--- src/rtl/ram_access_ctrl.sv ---
// ram_access_ctrl: single master of the 4x8 register-file RAM port.
// Sequences single and burst READ / WRITE / FILL / READ_BURST commands taken
// from a valid/ready command channel. Read data goes back over a valid/ready
// response channel that honours backpressure.
// Optional feature macro: RAM_CTRL_WR_ACK_EN. When it is defined, every
// WRITE/FILL ends with a response that carries the number of words written.
module ram_access_ctrl #(
    parameter int DATA_W = 8,
    parameter int ADRS_W = 2
) (
    input  logic              clk,
    input  logic              rst,
    input  logic              cmd_valid,
    output logic              cmd_ready,
    input  logic [1:0]        cmd_op,
    input  logic [ADRS_W-1:0] cmd_adrs,
    input  logic [ADRS_W-1:0] cmd_len,
    input  logic [DATA_W-1:0] cmd_data,
    output logic              rsp_valid,
    input  logic              rsp_ready,
    output logic [DATA_W-1:0] rsp_data,
    output logic              busy,
    output logic [ADRS_W-1:0] mem_adrs,
    output logic [DATA_W-1:0] mem_wdata,
    input  logic [DATA_W-1:0] mem_rdata,
    output logic              mem_rd,
    output logic              mem_wr
);

    localparam logic [1:0] OP_WRITE = 2'b01;
    localparam logic [1:0] OP_FILL  = 2'b10;

    typedef enum logic [1:0] {
        S_IDLE,
        S_WR,
        S_RD,
        S_RSP
    } state_t;

    state_t              state_q, state_d;
    logic [ADRS_W-1:0]   adrs_q, adrs_d;
    logic [ADRS_W-1:0]   cnt_q, cnt_d;
    logic [DATA_W-1:0]   wdata_q, wdata_d;
    logic                rsp_valid_q, rsp_valid_d;
    logic [DATA_W-1:0]   rsp_data_q, rsp_data_d;
`ifdef RAM_CTRL_WR_ACK_EN
    // Original burst length. It is kept so the write acknowledge can report the word count.
    logic [ADRS_W-1:0]   len_q, len_d;
`endif

    // State and datapath registers; the asynchronous reset clears everything so that no partial burst survives.
    always_ff @(posedge clk or negedge rst) begin
        if (!rst) begin
            state_q     <= S_IDLE;
            adrs_q      <= '0;
            cnt_q       <= '0;
            wdata_q     <= '0;
            rsp_valid_q <= 1'b0;
            rsp_data_q  <= '0;
`ifdef RAM_CTRL_WR_ACK_EN
            len_q       <= '0;
`endif
        end else begin
            state_q     <= state_d;
            adrs_q      <= adrs_d;
            cnt_q       <= cnt_d;
            wdata_q     <= wdata_d;
            rsp_valid_q <= rsp_valid_d;
            rsp_data_q  <= rsp_data_d;
`ifdef RAM_CTRL_WR_ACK_EN
            len_q       <= len_d;
`endif
        end
    end

    // Next-state logic: latches commands, walks the bursts and runs the response handshake.
    always_comb begin
        state_d     = state_q;
        adrs_d      = adrs_q;
        cnt_d       = cnt_q;
        wdata_d     = wdata_q;
        rsp_valid_d = rsp_valid_q;
        rsp_data_d  = rsp_data_q;
`ifdef RAM_CTRL_WR_ACK_EN
        len_d       = len_q;
`endif
        case (state_q)
            S_IDLE: begin
                if (cmd_valid) begin
                    adrs_d = cmd_adrs;
                    // Only FILL and READ_BURST (op[1] set) use the length field.
                    cnt_d  = cmd_op[1] ? cmd_len : '0;
`ifdef RAM_CTRL_WR_ACK_EN
                    len_d  = cmd_op[1] ? cmd_len : '0;
`endif
                    if (cmd_op == OP_WRITE || cmd_op == OP_FILL) begin
                        // Write data is captured only for writes, so mem_wdata keeps its old value across reads.
                        wdata_d = cmd_data;
                        state_d = S_WR;
                    end else begin
                        state_d = S_RD;
                    end
                end
            end
            S_WR: begin
                if (cnt_q == '0) begin
`ifdef RAM_CTRL_WR_ACK_EN
                    rsp_valid_d = 1'b1;
                    rsp_data_d  = DATA_W'(len_q) + DATA_W'(1);
                    state_d     = S_RSP;
`else
                    state_d     = S_IDLE;
`endif
                end else begin
                    adrs_d = adrs_q + ADRS_W'(1);
                    cnt_d  = cnt_q - ADRS_W'(1);
                end
            end
            S_RD: begin
                rsp_data_d  = mem_rdata;
                rsp_valid_d = 1'b1;
                state_d     = S_RSP;
            end
            S_RSP: begin
                if (rsp_ready) begin
                    rsp_valid_d = 1'b0;
                    // A write acknowledge always arrives with cnt_q == 0, so it returns to IDLE here too.
                    if (cnt_q == '0) begin
                        state_d = S_IDLE;
                    end else begin
                        adrs_d  = adrs_q + ADRS_W'(1);
                        cnt_d   = cnt_q - ADRS_W'(1);
                        state_d = S_RD;
                    end
                end
            end
            default: state_d = S_IDLE;
        endcase
    end

    // The RAM strobes and handshake outputs are decoded from registers only.
    assign mem_wr    = (state_q == S_WR);
    assign mem_rd    = (state_q == S_RD);
    assign mem_adrs  = adrs_q;
    assign mem_wdata = wdata_q;
    assign cmd_ready = (state_q == S_IDLE);
    assign busy      = (state_q != S_IDLE);
    assign rsp_valid = rsp_valid_q;
    assign rsp_data  = rsp_data_q;

endmodule

--- config.mk ---
export PLATFORM = ihp-sg13g2
export DESIGN_NAME = ram_access_ctrl
export DESIGN_NICKNAME = d
export VERILOG_FILES = /design/src/rtl/ram_access_ctrl.sv
export SDC_FILE = /design/constraint.sdc
export NUM_CORES = 1
export LEC_CHECK = 0
export BUFFER_PORTS_ARGS = -buffer_cell sg13g2_buf_2
export CORE_MARGIN = 20
export CORE_UTILIZATION = 30
export CTS_BUF_LIST = sg13g2_buf_4 sg13g2_buf_8 sg13g2_buf_16
export DETAILED_ROUTE_END_ITERATION = 16
export SETUP_SLACK_MARGIN = 0.5
export SYNTH_ARGS = -nofsm -noshare
export SYNTH_HDL_FRONTEND = slang
export SYNTH_SLANG_ARGS = --single-unit
--- constraint.sdc ---
create_clock -name clk -period 1.6 [get_ports clk]
set_clock_uncertainty 0.2 [all_clocks]
set_input_delay 0.32 -clock clk [delete_from_list [all_inputs] [get_ports clk]]
set_output_delay 0.32 -clock clk [all_outputs]
set_load 0.005 [all_outputs]
==> results by stage, run 1 <==
Outcome:
- The flow ran to the end, and the final reports show no timing, DRC or antenna violations.

Timing:
- The slew at the pin with the worst max-slew slack is 0.205 ns.
- Subtracting the final worst setup slack from the clock period gives about 1.2 ns.
- The worst slew slack as a fraction of its limit is between 90% and 100%.
- The setup violation total in the final timing report is 0.
- The max-fanout violation count is 0.
- The post-route fraction of the period consumed by the critical path is a little over 70%.
- The final setup TNS is 0 ns.
- The number of pins with negative max-slew slack in the final report was 0.
- Setup repair after global routing could not meet its margin everywhere.
- The final-report hold violation count was 0.
- Based on the critical path, the design can be clocked at up to around 870 MHz.

Route:
- The via-per-instance ratio is roughly 5.
- For this block, wires on Metal2 add up to around 2400 um.
- The final antenna-violating net count is 0.
- The first routing iteration left 31 violations.
- The final wirelength is 4120 um.
- The final route contains approximately 770 vias.
- The wire length per cell after detailed routing is 27.5 um.
- The first detailed-routing pass took 4 iterations.
- Routed signal wires occupy layers up through Metal4.
- In the routed design, unresolved DRC markers number 0.
- Detailed routing placed a total of about 49 um of wire on Metal4.
- The sum of Metal3 wire segment lengths after detailed routing is 1720 um.

Synthesis:
- For this run, the number of Yosys warnings is 1.
- The biggest area contributor in the post-synthesis netlist is sg13g2_dfrbpq_1.
- The number of library cell types mapped by synthesis is 23.
- A synthesized cell averages between 20 and 25 um2.
- The synthesized netlist occupies a cell area of ~1900 um2.
- The sequential element share of the synthesized area is between 50% and 60%.
- The synthesized instance count is 85.
- The share of synthesized area in the top cell type comes to between 50% and 60%.
- Counting every net in the synthesized netlist gives around 110.
- The synthesized flop and latch total is 23.
- After synthesis, the cell types taking the most area are sg13g2_dfrbpq_1 (59%), sg13g2_mux2_1 (16%), sg13g2_buf_16 (4.7%).

Power and ir drop:
- Of the total power, the share spent switching nets is a little under a quarter.
- The clock network fraction of total power is roughly a tenth.
- Combinational logic is responsible for 33.2% of the overall power.
- The worst ir drop on vdd is around 4700 uV.
- The sequential power share is 56.1%.
- The internal portion of the total power is roughly 1.7 mW.
- The static power due to leakage is ~240 nW.
- The net load switching power is 531 uW.
- The power per cell area is a little over 900 nW/um2.

Floorplan:
- The die height is 120 um.
- The full die area is around 14,000 um2.
- The flow inserted 0 tap cells.
- For this design the top-level I/O count stands at 49.
- The core region is between 6000 and 7000 um2.
- The x dimension of the die is between 100 and 150 um.
- The floorplan has 20 rows.
- The effective utilization at floorplan is 31.9%.

Layout:
- The area growth from synthesis to layout is 29.0%.
- In the final layout, the share of cells above drive strength 1 is a little under half.
- The antenna diode instance count is 0.
- Excluding fillers, the count of instances in the completed layout stands at 150.
- After routing the design area is between 2000 and 2500 um2.
- For this run, the post-layout net count is approximately 180.
- The final core area utilization is 41.1%.

GRT:
- The largest net degree at the start of global routing is 9.
- The overall routing resource usage is 3.98%.
- The first-pass GRT wire length is around 6000 um.
- The via count of the first global-routing pass is approximately 820.
- The initial antenna violation count was 0.
- Global routing finished with a remaining overflow of 0.

Setup path:
- The nature of the critical path startpoint is a flop.
- The setup path with the least slack is of type flop to primary output.
- The endpoint required time on the critical path is between 1 and 1.5 ns.
- Data on the critical path arrives at its endpoint at roughly 0.64 ns.
- In this run the register-to-register setup slack is 0.50 ns.
- In this run the worst path has a maximum fanout of 5.
- STA classifies the critical path endpoint as a primary output.

Worst hold path:
- The type of the worst min-delay path is flop to flop.

Clock tree:
- The root cell of the clock tree is sg13g2_buf_4.
- For the worst-skew pair, the clock arrives at the later sink with an insertion delay of around 0.19 ns.
- The deepest level of the CTS H-tree is 2.
- TritonCTS built the clock tree.
- The register clock-pin slew on the reported worst setup and hold paths is approximately 0.050 ns.
- The buffer levels on the longest clock path is 2.
- The total CTS buffers is 5.
- The clock sink count is 23.

Placement:
- Buffers placed on the I/O ports in this run total 48.
- Including well taps, the total number of placed cells is ~140.
- Summed over all nets, the half-perimeter wirelength after detailed placement is roughly 3300 um.
- The final RePlAce weighted congestion is between 0.5 and 0.6.
- Summing all placed instances gives a cell area of about 2300 um2.

Flow run:
- The reported max-cap violation count is 0.
-- cell usage in the layout (no fill, tap or decap), types with 2 or more instances in the layout --
cell type,n
sg13g2_nor2_1,2
sg13g2_nor2_2,2
sg13g2_buf_4,5
sg13g2_inv_1,6
sg13g2_dfrbpq_1,21
sg13g2_buf_1,9
sg13g2_nand2_1,3
sg13g2_mux2_1,17
sg13g2_nor3_1,4
sg13g2_nand2_2,2
sg13g2_o21ai_1,3
sg13g2_a21oi_1,4
sg13g2_buf_8,2
sg13g2_nand3_1,4
sg13g2_buf_2,51
sg13g2_dfrbpq_2,2
-- power by group through the flow --
stage | sequential, mW | combinational [mW] | clock (mW)
after floorplan | 1.27 | 0.465 | 0
after global placement | 1.27 | 0.671 | 0
after detailed placement | 1.28 | 0.689 | 0
after CTS | 1.28 | 0.756 | 0.254
after global routing | 1.30 | 0.827 | 0.272
final | 1.27 | 0.755 | 0.242
-- per-layer routing --
metal | track usage, % | vias up
Metal1 | - | 438
Metal5 | 0 | -
Metal2 | 10.9 | 327
Metal3 | 5.75 | 6
Metal4 | 0 | 0
-- state kept, by name, indices dropped and copies added, names as in the netlist --
| register | flops |
|---|---|
| mem_wdata | 8 |
| rsp_data | 8 |
| state_q | 2 |
| cnt_q | 2 |
| mem_adrs | 2 |
| rsp_valid | 1 |
-- area by class of cell --
type	count	area, um2
fill	379	3550
sequential	23	1130
multi-input combinational	52	650
timing repair buffer	62	575
clock buffer	5	72.6
inverter	6	39.9
clock inverter	2	10.9
-- what timing repair did --
item / in CTS / in global routing
hold buffers: 0 / 0
endpoints found under the setup margin: 23 / 15
gates resized for setup: 9 / 4
setup buffers: 6 / 2
pin swaps: 1 / 5
-- critical path: stages, from the launching register on --
cell,delay (ns)
sg13g2_dfrbpq_2,0.21
sg13g2_buf_8,0.08
sg13g2_nand2_2,0.05
sg13g2_inv_2,0.04
sg13g2_buf_2,0.07
-- final timing paths --
kind,start,endpoint,depth (start not counted)
max,state_q[1]$_DFFE_PN0P_,mem_rd,4
min,cnt_q[1]$_DFFE_PN0P_,cnt_q[1]$_DFFE_PN0P_,2
max reg2reg,state_q[0]$_DFFE_PN0P_,mem_wdata[4]$_DFFE_PN0P_,5
min reg2reg,cnt_q[1]$_DFFE_PN0P_,cnt_q[1]$_DFFE_PN0P_,2
max in group asynchronous,rst,mem_wdata[2]$_DFFE_PN0P_,2
min in group asynchronous,rst,state_q[0]$_DFFE_PN0P_,1
-- through the flow --
step | hold slack [ns] | worst slack, ns | total power, mW
after floorplan | 0.0681 | 0.477 | 1.74
after global placement | 0.0863 | 0.372 | 1.94
after detailed placement | 0.0891 | 0.338 | 1.97
after CTS | 0.0987 | 0.430 | 2.29
after global routing | 0.0998 | 0.399 | 2.40
final | 0.102 | 0.445 | 2.27
-- Yosys cell counts, drive strengths merged --
| library cell | n |
|---|---|
| dfrbpq | 23 |
| mux2 | 17 |
| inv | 6 |
| nand2 | 5 |
| a21oi | 4 |
| buf | 4 |
| nand3 | 4 |
| nor2 | 4 |
| nor3 | 4 |
| o21ai | 3 |
| and2 | 2 |
| and3 | 2 |
| a21o | 1 |
| nand2b | 1 |
| nand3b | 1 |
| nand4 | 1 |
| nor4 | 1 |
| or2 | 1 |
| xor2 | 1 |
-- kinds of logic after synthesis --
group | share of synthesized area (%)
buffers and inverters | 8.03
AND/OR/NAND/NOR | 12.6
XOR/XNOR | 0.755
flip-flops | 58.6
AO/OA/AOI/OAI | 3.97
multiplexers | 16.1
No activity file was read; power rests on OpenSTA's default activity.
==> run 2: changes to the inputs <==
Clock period 1.6 ns to 1.05 ns, I/O delays scaled along.
==> run 2 against run 1 <==
Highest routed layer unchanged. Register-to-register slack lost 0.50 ns. Core utilization increased by 5.8 points. Clock power up 53%. Sequential share of layout area fell by 5.5 points. Global-route usage rose by 0.10 points. Wire length increased by 4.2%. Via count up 16%. Cell area increased by 14%. Combinational power grew 91%. The run now ends with negative hold slack, negative setup slack unresolved. Final cell count grew 17%. Critical path depth is the same. Setup slack worse by 0.47 ns.
==> results by stage, run 2 (synthesis results as in run 1) <==
Outcome:
- The flow ran to the end, but the final reports show violations.
- The final reports fail on negative hold slack, negative setup slack.

Power and ir drop:
- The combinational group share of total power came to 38.5% (+5.3 points).
- The switching power share of the total was 23.9% (+0.49 points).
- The worst ir drop on vdd is 7660 uV (+63%).
- The post-layout total power was 3.74 mW (+65%).
- The clock network fraction of total power is 9.9% (-0.8 points).
- The static power due to leakage is 220 nW (-7.1%).
- The sequential power share came to 51.6% (-4.5 points).
- The net load switching power is 894 uW (+68%).
- The power per cell area came to 1320 nW/um2 (+44%).
- The internal power component was 2.85 mW (+64%).

Clock tree:
- The clock latency on the worst-skew pair is 0.19 ns (about the same).
- The CTS tree is built.
- The register clock-pin slew on the reported worst setup and hold paths is 0.04 ns (about the same).
- The cell sitting at the root of the clock tree is a sg13g2_buf_4.
- The total CTS buffers is 5 (unchanged).
- The clock sink count is 23 (unchanged).
- The deepest level of the CTS H-tree is 2 (unchanged).
- The buffer levels on the longest clock path was 2 (unchanged).

Floorplan:
- The boundary pin count came to 49 (unchanged).
- The number of standard-cell rows in the floorplan was 20 (unchanged).
- The full die area is 14,400 um2 (unchanged).
- The x dimension of the die was 120 um (unchanged).
- The count of inserted tapcells is 0 (unchanged).
- The placeable core area came to 6020 um2 (unchanged).
- The die height is 120 um (unchanged).
- The effective utilization at floorplan is 31.9% (unchanged).

Route:
- The wire length per cell after detailed routing came to 24.5 um (-11%).
- The via count of the routed design was 895 (+16%).
- The final antenna-violating net count is 0 (unchanged).
- The final wirelength is 4290 um (+4.2%).
- The DRC violation count after routing is 0 (unchanged).
- The via-per-instance ratio was 5.11 (-0.50%).
- The number of violations reported at the end of detailed-routing iteration 0 is 68 (+120%).
- The number of search-and-repair iterations in the first detailed-routing pass is 4 (unchanged).

Setup path:
- The critical path's largest stage delay is 0.22 ns (about the same).
- The data arrival time of the critical path is 0.66 ns (+0.02 ns).
- The nature of the critical path startpoint is a flop.
- The largest driver fanout on the critical path is 5 (unchanged).
- The register-to-register setup slack was 0 ns (-0.50 ns).
- By startpoint and endpoint, the worst setup path is classified as flop to primary output.
- The top cell family by delay on the critical path is flip-flops.
- The endpoint required time on the critical path is 0.64 ns (-0.44 ns).
- The buffer and inverter count on the worst path came to 3 (unchanged).
- The worst setup path is captured at a primary output.
- The highest-delay cell along the critical path is sg13g2_dfrbpq_2.
- The critical path goes through buf_8 > nand2_2 > inv_2 > buf_2.

Layout:
- The library cells used most frequently in the layout, excluding fill and tap cells, are sg13g2_buf_2 (51), sg13g2_buf_1 (28), sg13g2_dfrbpq_1 (18).
- The area growth from synthesis to layout is 47.2%.
- The number of nets in the layout is 201 (+14%).
- The number of fill cells in the layout is 365 (-3.7%).
- The antenna diode instance count is 0 (unchanged).
- The layout cell share with drive strength beyond 1 was 47.4% (+2.1 points).
- The number of standard cells in the layout, taps in and fillers out was 175 (+17%).
- The most common cell after layout, fill and taps aside is sg13g2_buf_2.

GRT:
- The first-pass GRT wire length is 6150 um (+3.3%).
- The leftover overflow at the end of global routing is 0 (unchanged).
- The initial antenna violation count is 0 (unchanged).
- The via count of the first global-routing pass is 954 (+16%).
- The largest net degree at the start of global routing is 9 (unchanged).
- The overall routing resource usage is 4.09% (+0.10 points).

Timing:
- The post-route fraction of the period consumed by the critical path is 102%.
- The number of pins with negative max-slew slack in the final report is 0 (unchanged).
- The slew at the pin with the worst max-slew slack is 0.152 ns (-0.0535 ns).
- The tightest hold margin came to -0.00130 ns (-0.103 ns).
- The setup violation total in the final timing report is 3 (+3).
- The worst slew slack as a fraction of its limit is 93.9% (+2.1 points).
- The final setup TNS came to -0.0382 ns (-0.0382 ns).
- The final-report hold violation count is 1 (+1).
- The final worst slack was -0.0238 ns (-0.469 ns).
- The max-fanout violation count was 0 (unchanged).
- Setup repair after global routing could not meet its margin everywhere.
- The minimum clock period is 1.07 ns.
- The timing-limited maximum frequency is ~930 MHz.

Worst hold path:
- In this run the worst hold path is classified as primary input to flop.

Placement:
- The number of buffers inserted by port buffering is 48 (unchanged).
- The placed wire-length estimate after detailed placement is 3260 um (-2.1%).
- The final RePlAce weighted congestion came to 0.513 (+2.0%).
- The number of placed instances with taps included is 142 (+5.2%).

Flow run:
- The reported max-cap violation count is 0 (unchanged).
[run 2: changes by cell type in the layout (fill, tap and decap cells not counted), moves of 2 or more]
cell             before  now
sg13g2_buf_1          9   28
sg13g2_buf_8          2    5
sg13g2_dfrbpq_1      21   18
sg13g2_dfrbpq_2       2    5
sg13g2_buf_16         0    2
sg13g2_inv_2          1    3
sg13g2_nand2_1        3    1
sg13g2_nand2_2        2    4
sg13g2_nor3_1         4    2
sg13g2_nor3_2         0    2
[run 2: timing repair]
action                                 in CTS  in global routing
setup buffers                              22                  4
resized for setup                          27                  4
pin swaps                                   6                  3
endpoints found under the hold margin       1                  9
setup endpoints to repair                  65                 51
[run 2: cell type report]
class / instances / area, um2 / share of cell area [%]
inverter: 6 / 38.1 / 1.35
clock inverter: 2 / 10.9 / 0.385
clock buffer: 5 / 72.6 / 2.57
multi-input combinational: 52 / 682 / 24.1
sequential: 23 / 1140 / 40.2
timing repair buffer: 87 / 889 / 31.4
[run 2: per-stage QoR]
stage               instance area, um2  worst slack, ns  util [%]  hold slack, ns
floorplan                         1950          -0.0723         -          0.0681
global placement                  2370        -0.000956      39.3          0.0854
detailed placement                2370          -0.0648      39.3          0.0896
CTS                               2750          -0.0381      45.7         -0.0178
global route                      2830          -0.0789      47.0         -0.0127
finish                            2830          -0.0238      47.0        -0.00130
[run 2: worst min-delay path, stage by stage]
cell and delay (ns):
sg13g2_buf_2 0.06, sg13g2_nand3_1 0.04, sg13g2_nand2_1 0.05
[run 2: path summary, 6_finish.rpt]
check | cells past startpoint | startpoint | end
worst max register to register | 6 | state_q[1]$_DFFE_PN0P_ | rsp_data[1]$_DFFE_PN0P_
min in group asynchronous | 1 | rst | mem_wdata[6]$_DFFE_PN0P_
worst max-delay path | 4 | state_q[1]$_DFFE_PN0P_ | mem_rd
max in group asynchronous | 2 | rst | rsp_data[1]$_DFFE_PN0P_
worst min register to register | 1 | rsp_data[3]$_DFFE_PN0P_ | rsp_data[3]$_DFFE_PN0P_
worst min-delay path | 3 | cmd_len[1] | cnt_q[1]$_DFFE_PN0P_
[run 2: power groups by stage]
stage | clock [mW] | sequential (mW) | combinational (mW)
after global placement | 0 | 1.95 | 1.06
after CTS | 0.381 | 1.93 | 1.39
after floorplan | 0 | 1.95 | 0.737
final | 0.371 | 1.93 | 1.44
after detailed placement | 0 | 1.97 | 1.08
after global routing | 0.425 | 1.96 | 1.57
[run 2: routing by layer]
metal   vias to the layer above  GRT usage (%)  wire (um)
Metal1                      489              -          -
Metal2                      386           9.92       2160
Metal3                       20           6.81       2010
Metal4                        0              0        116
Metal5                        -              0          0
==> run 3: changes to the inputs <==
--- a/config.mk
+++ b/config.mk
@@ -12,2 +12,3 @@
 export DETAILED_ROUTE_END_ITERATION = 16
+export PLACE_DENSITY = 0.62
 export SETUP_SLACK_MARGIN = 0.5
--- a/constraint.sdc
+++ b/constraint.sdc
@@ -4,2 +4,2 @@
 set_output_delay 0.21 -clock clk [all_outputs]
-set_load 0.005 [all_outputs]
+set_load 0.02 [all_outputs]
==> run 3 against run 2 <==
The run still ends with negative hold slack, negative setup slack unresolved. Critical path depth stayed put. Non-clock buffer count is 2 higher. Clock power is 2% lower. Maximum frequency is essentially flat. Setup slack hardly changed. Global-route usage grew 0.50 points. Count of clock-buffer cells in the layout unchanged. Via count increased by 4.5%.
==> results by stage, run 3 (synthesis results as in run 1) <==
Power and ir drop:
- The clock network fraction of total power came to 7.7% (-2.2 points).
- The switching power share of the total is 26.4% (+2.5 points).
- The static power due to leakage is 210 nW (-4.4%).
- The internal power component is 3.48 mW (+22%).
- The power per cell area is 1490 nW/um2 (+13%).
- The sequential power share came to 43.9% (-7.7 points).
- The net load switching power is 1.25 mW (+40%).
- The worst ir drop on vdd came to 7080 uV (-7.5%).
- The combinational group share of total power is 48.4% (+9.9 points).

GRT:
- The largest net degree at the start of global routing came to 9 (unchanged).
- The via count of the first global-routing pass was 981 (+2.8%).
- The initial antenna violation count is 0 (unchanged).
- The first-pass GRT wire length came to 6920 um (+13%).
- The leftover overflow at the end of global routing is 0 (unchanged).
- The overall routing resource usage was 4.59% (+0.50 points).

Worst hold path:
- The type of the worst min-delay path is primary input to flop.

Timing:
- The minimum clock period was 1.07 ns (+0.000188 ns).
- The final worst slack came to -0.0240 ns (-0.000188 ns).
- The post-route fraction of the period consumed by the critical path is 102% (about the same).
- Setup repair after global routing could not meet its margin everywhere.
- The setup violation total in the final timing report is 4 (+1).
- The number of pins with negative max-slew slack in the final report came to 0 (unchanged).
- The slew at the pin with the worst max-slew slack is 0.141 ns (-0.0106 ns).
- The final-report hold violation count is 1 (unchanged).
- The tightest hold margin is -0.00568 ns (-0.00438 ns).
- The timing-limited maximum frequency is 931 MHz (about the same).
- The max-fanout violation count is 0 (unchanged).
- The worst slew slack as a fraction of its limit was 94.4% (+0.42 points).

Clock tree:
- The buffer levels on the longest clock path is 2 (unchanged).
- The root cell of the clock tree is sg13g2_buf_4.
- The deepest level of the CTS H-tree was 2 (unchanged).
- The clock latency on the worst-skew pair was 0.19 ns (about the same).
- TritonCTS built the clock tree.
- The total CTS buffers is 5 (unchanged).
- The register clock-pin slew on the reported worst setup and hold paths is 0.05 ns (about the same).
- The clock sink count came to 23 (unchanged).

Route:
- The number of search-and-repair iterations in the first detailed-routing pass is 4 (unchanged).
- The via count of the routed design is 935 (+4.5%).
- The final wirelength is 4680 um (+9.0%).
- The final antenna-violating net count is 0 (unchanged).
- The number of violations reported at the end of detailed-routing iteration 0 came to 38 (-44%).
- The wire length per cell after detailed routing is 26.4 um (+7.8%).
- The DRC violation count after routing was 0 (unchanged).
- The via-per-instance ratio is 5.28 (+3.3%).

Placement:
- The number of buffers inserted by port buffering is 48 (unchanged).
- The worst slack at placement came to -0.0243 ns (+0.0405 ns).
- The post-placement cell area is 2400 um2 (+1.6%).
- The number of placed instances with taps included came to 143 (+0.70%).
- The final RePlAce weighted congestion is 0.511 (-0.43%).
- The placed wire-length estimate after detailed placement was 3380 um (+3.9%).

Setup path:
- The critical path is of the flop to primary output type.
- The endpoint required time on the critical path is 0.64 ns (about the same).
- The data arrival time of the critical path is 0.66 ns (about the same).
- The largest driver fanout on the critical path was 4 (-1).
- The worst setup path is launched from a flop.
- STA classifies the critical path endpoint as a primary output.

Floorplan:
- The x dimension of the die is 120 um (unchanged).
- The boundary pin count is 49 (unchanged).
- The count of inserted tapcells is 0 (unchanged).
- The effective utilization at floorplan is 31.9% (unchanged).
- The full die area is 14,400 um2 (unchanged).
- The die height is 120 um (unchanged).
- The number of standard-cell rows in the floorplan is 20 (unchanged).
- The placeable core area is 6020 um2 (unchanged).

Layout:
- The final core area utilization is 52.6% (+5.7 points).
- The number of fill cells in the layout is 334 (-8.5%).
- The area of combinational cells with multiple inputs is 689 um2 (+1.1%).
- The number of nets in the layout was 203 (+1.0%).
- The layout cell share with drive strength beyond 1 is 57.1% (+9.6 points).
- The number of standard cells in the layout, taps in and fillers out came to 177 (+1.1%).
- The antenna diode instance count is 0 (unchanged).
- The area growth from synthesis to layout is 65.0%.
- The library cell used most frequently in the layout, excluding fill and tap cells, is sg13g2_buf_1.
- The post-layout instance area came to 3170 um2 (+12%).
- The area occupied by registers was 1170 um2 (+2.7%).
- In the layout the commonest cells are sg13g2_buf_1 (30), sg13g2_buf_2 (29), sg13g2_buf_8 (27).

Flow run:
- The reported max-cap violation count was 0 (unchanged).

Outcome:
- The run finished, with violations left.
- The checks that failed: negative hold slack, negative setup slack.
[run 3: what timing repair did]
action | 4_1_cts | 5_1_grt
setup buffers | 21 | 6
hold endpoints to repair | 1 | 0
pin swaps | 5 | 10
gates resized for setup | 47 | 5
endpoints found under the setup margin | 68 | 46
[run 3: per-stage QoR]
| stage | total power [mW] | TNS (ns) |
|---|---|---|
| after CTS | 4.62 | -0.0827 |
| after global placement | 3.32 | -0.0879 |
| after floorplan | 2.99 | -1.15 |
| after detailed placement | 3.36 | -0.154 |
| final | 4.73 | -0.0672 |
| after global routing | 4.96 | -0.584 |
[run 3: worst paths after layout]
kind | cells past startpoint | slack (ns) | startpoint | to
min reg2reg | 1 | 0.14 | rsp_data[6]$_DFFE_PN0P_ | rsp_data[6]$_DFFE_PN0P_
min | 3 | -0.006 | cmd_len[1] | cnt_q[1]$_DFFE_PN0P_
max | 4 | -0.02 | state_q[1]$_DFFE_PN0P_ | busy
max in group asynchronous | 2 | 0.52 | rst | rsp_data[3]$_DFFE_PN0P_
min in group asynchronous | 1 | 0.02 | rst | mem_wdata[0]$_DFFE_PN0P_
max reg2reg | 5 | 0.01 | state_q[1]$_DFFE_PN0P_ | mem_wdata[4]$_DFFE_PN0P_
[run 3: layout make-up]
| cell class | instances | share of cell area, % |
|---|---|---|
| Clock buffer | 5 | 2.29 |
| Clock inverter | 2 | 0.343 |
| Inverter | 6 | 1.20 |
| Multi-Input combinational cell | 52 | 21.8 |
| Sequential cell | 23 | 36.8 |
| Timing Repair Buffer | 89 | 37.6 |
[run 3: worst max-delay path: stages (launching register included)]
cell and delay (ns):
sg13g2_dfrbpq_2 0.22, sg13g2_nor2_2 0.06, sg13g2_buf_2 0.09, sg13g2_inv_2 0.03, sg13g2_buf_8 0.07
[run 3: power groups by stage]
stage	combinational, mW	sequential [mW]	clock [mW]
2_1_floorplan	0.779	2.21	0
3_3_place_gp	1.32	2.01	0
3_5_place_dp	1.32	2.03	0
4_1_cts	2.17	2.07	0.375
5_1_grt	2.43	2.11	0.410
6_report	2.29	2.08	0.363
[run 3: metal layers]
layer / wire (um) / GRT usage (%) / vias up
Metal1: - / - / 497
Metal5: 0 / 0 / -
Metal3: 2080 / 6.91 / 25
Metal4: 102 / 0 / 0
Metal2: 2500 / 12.1 / 413
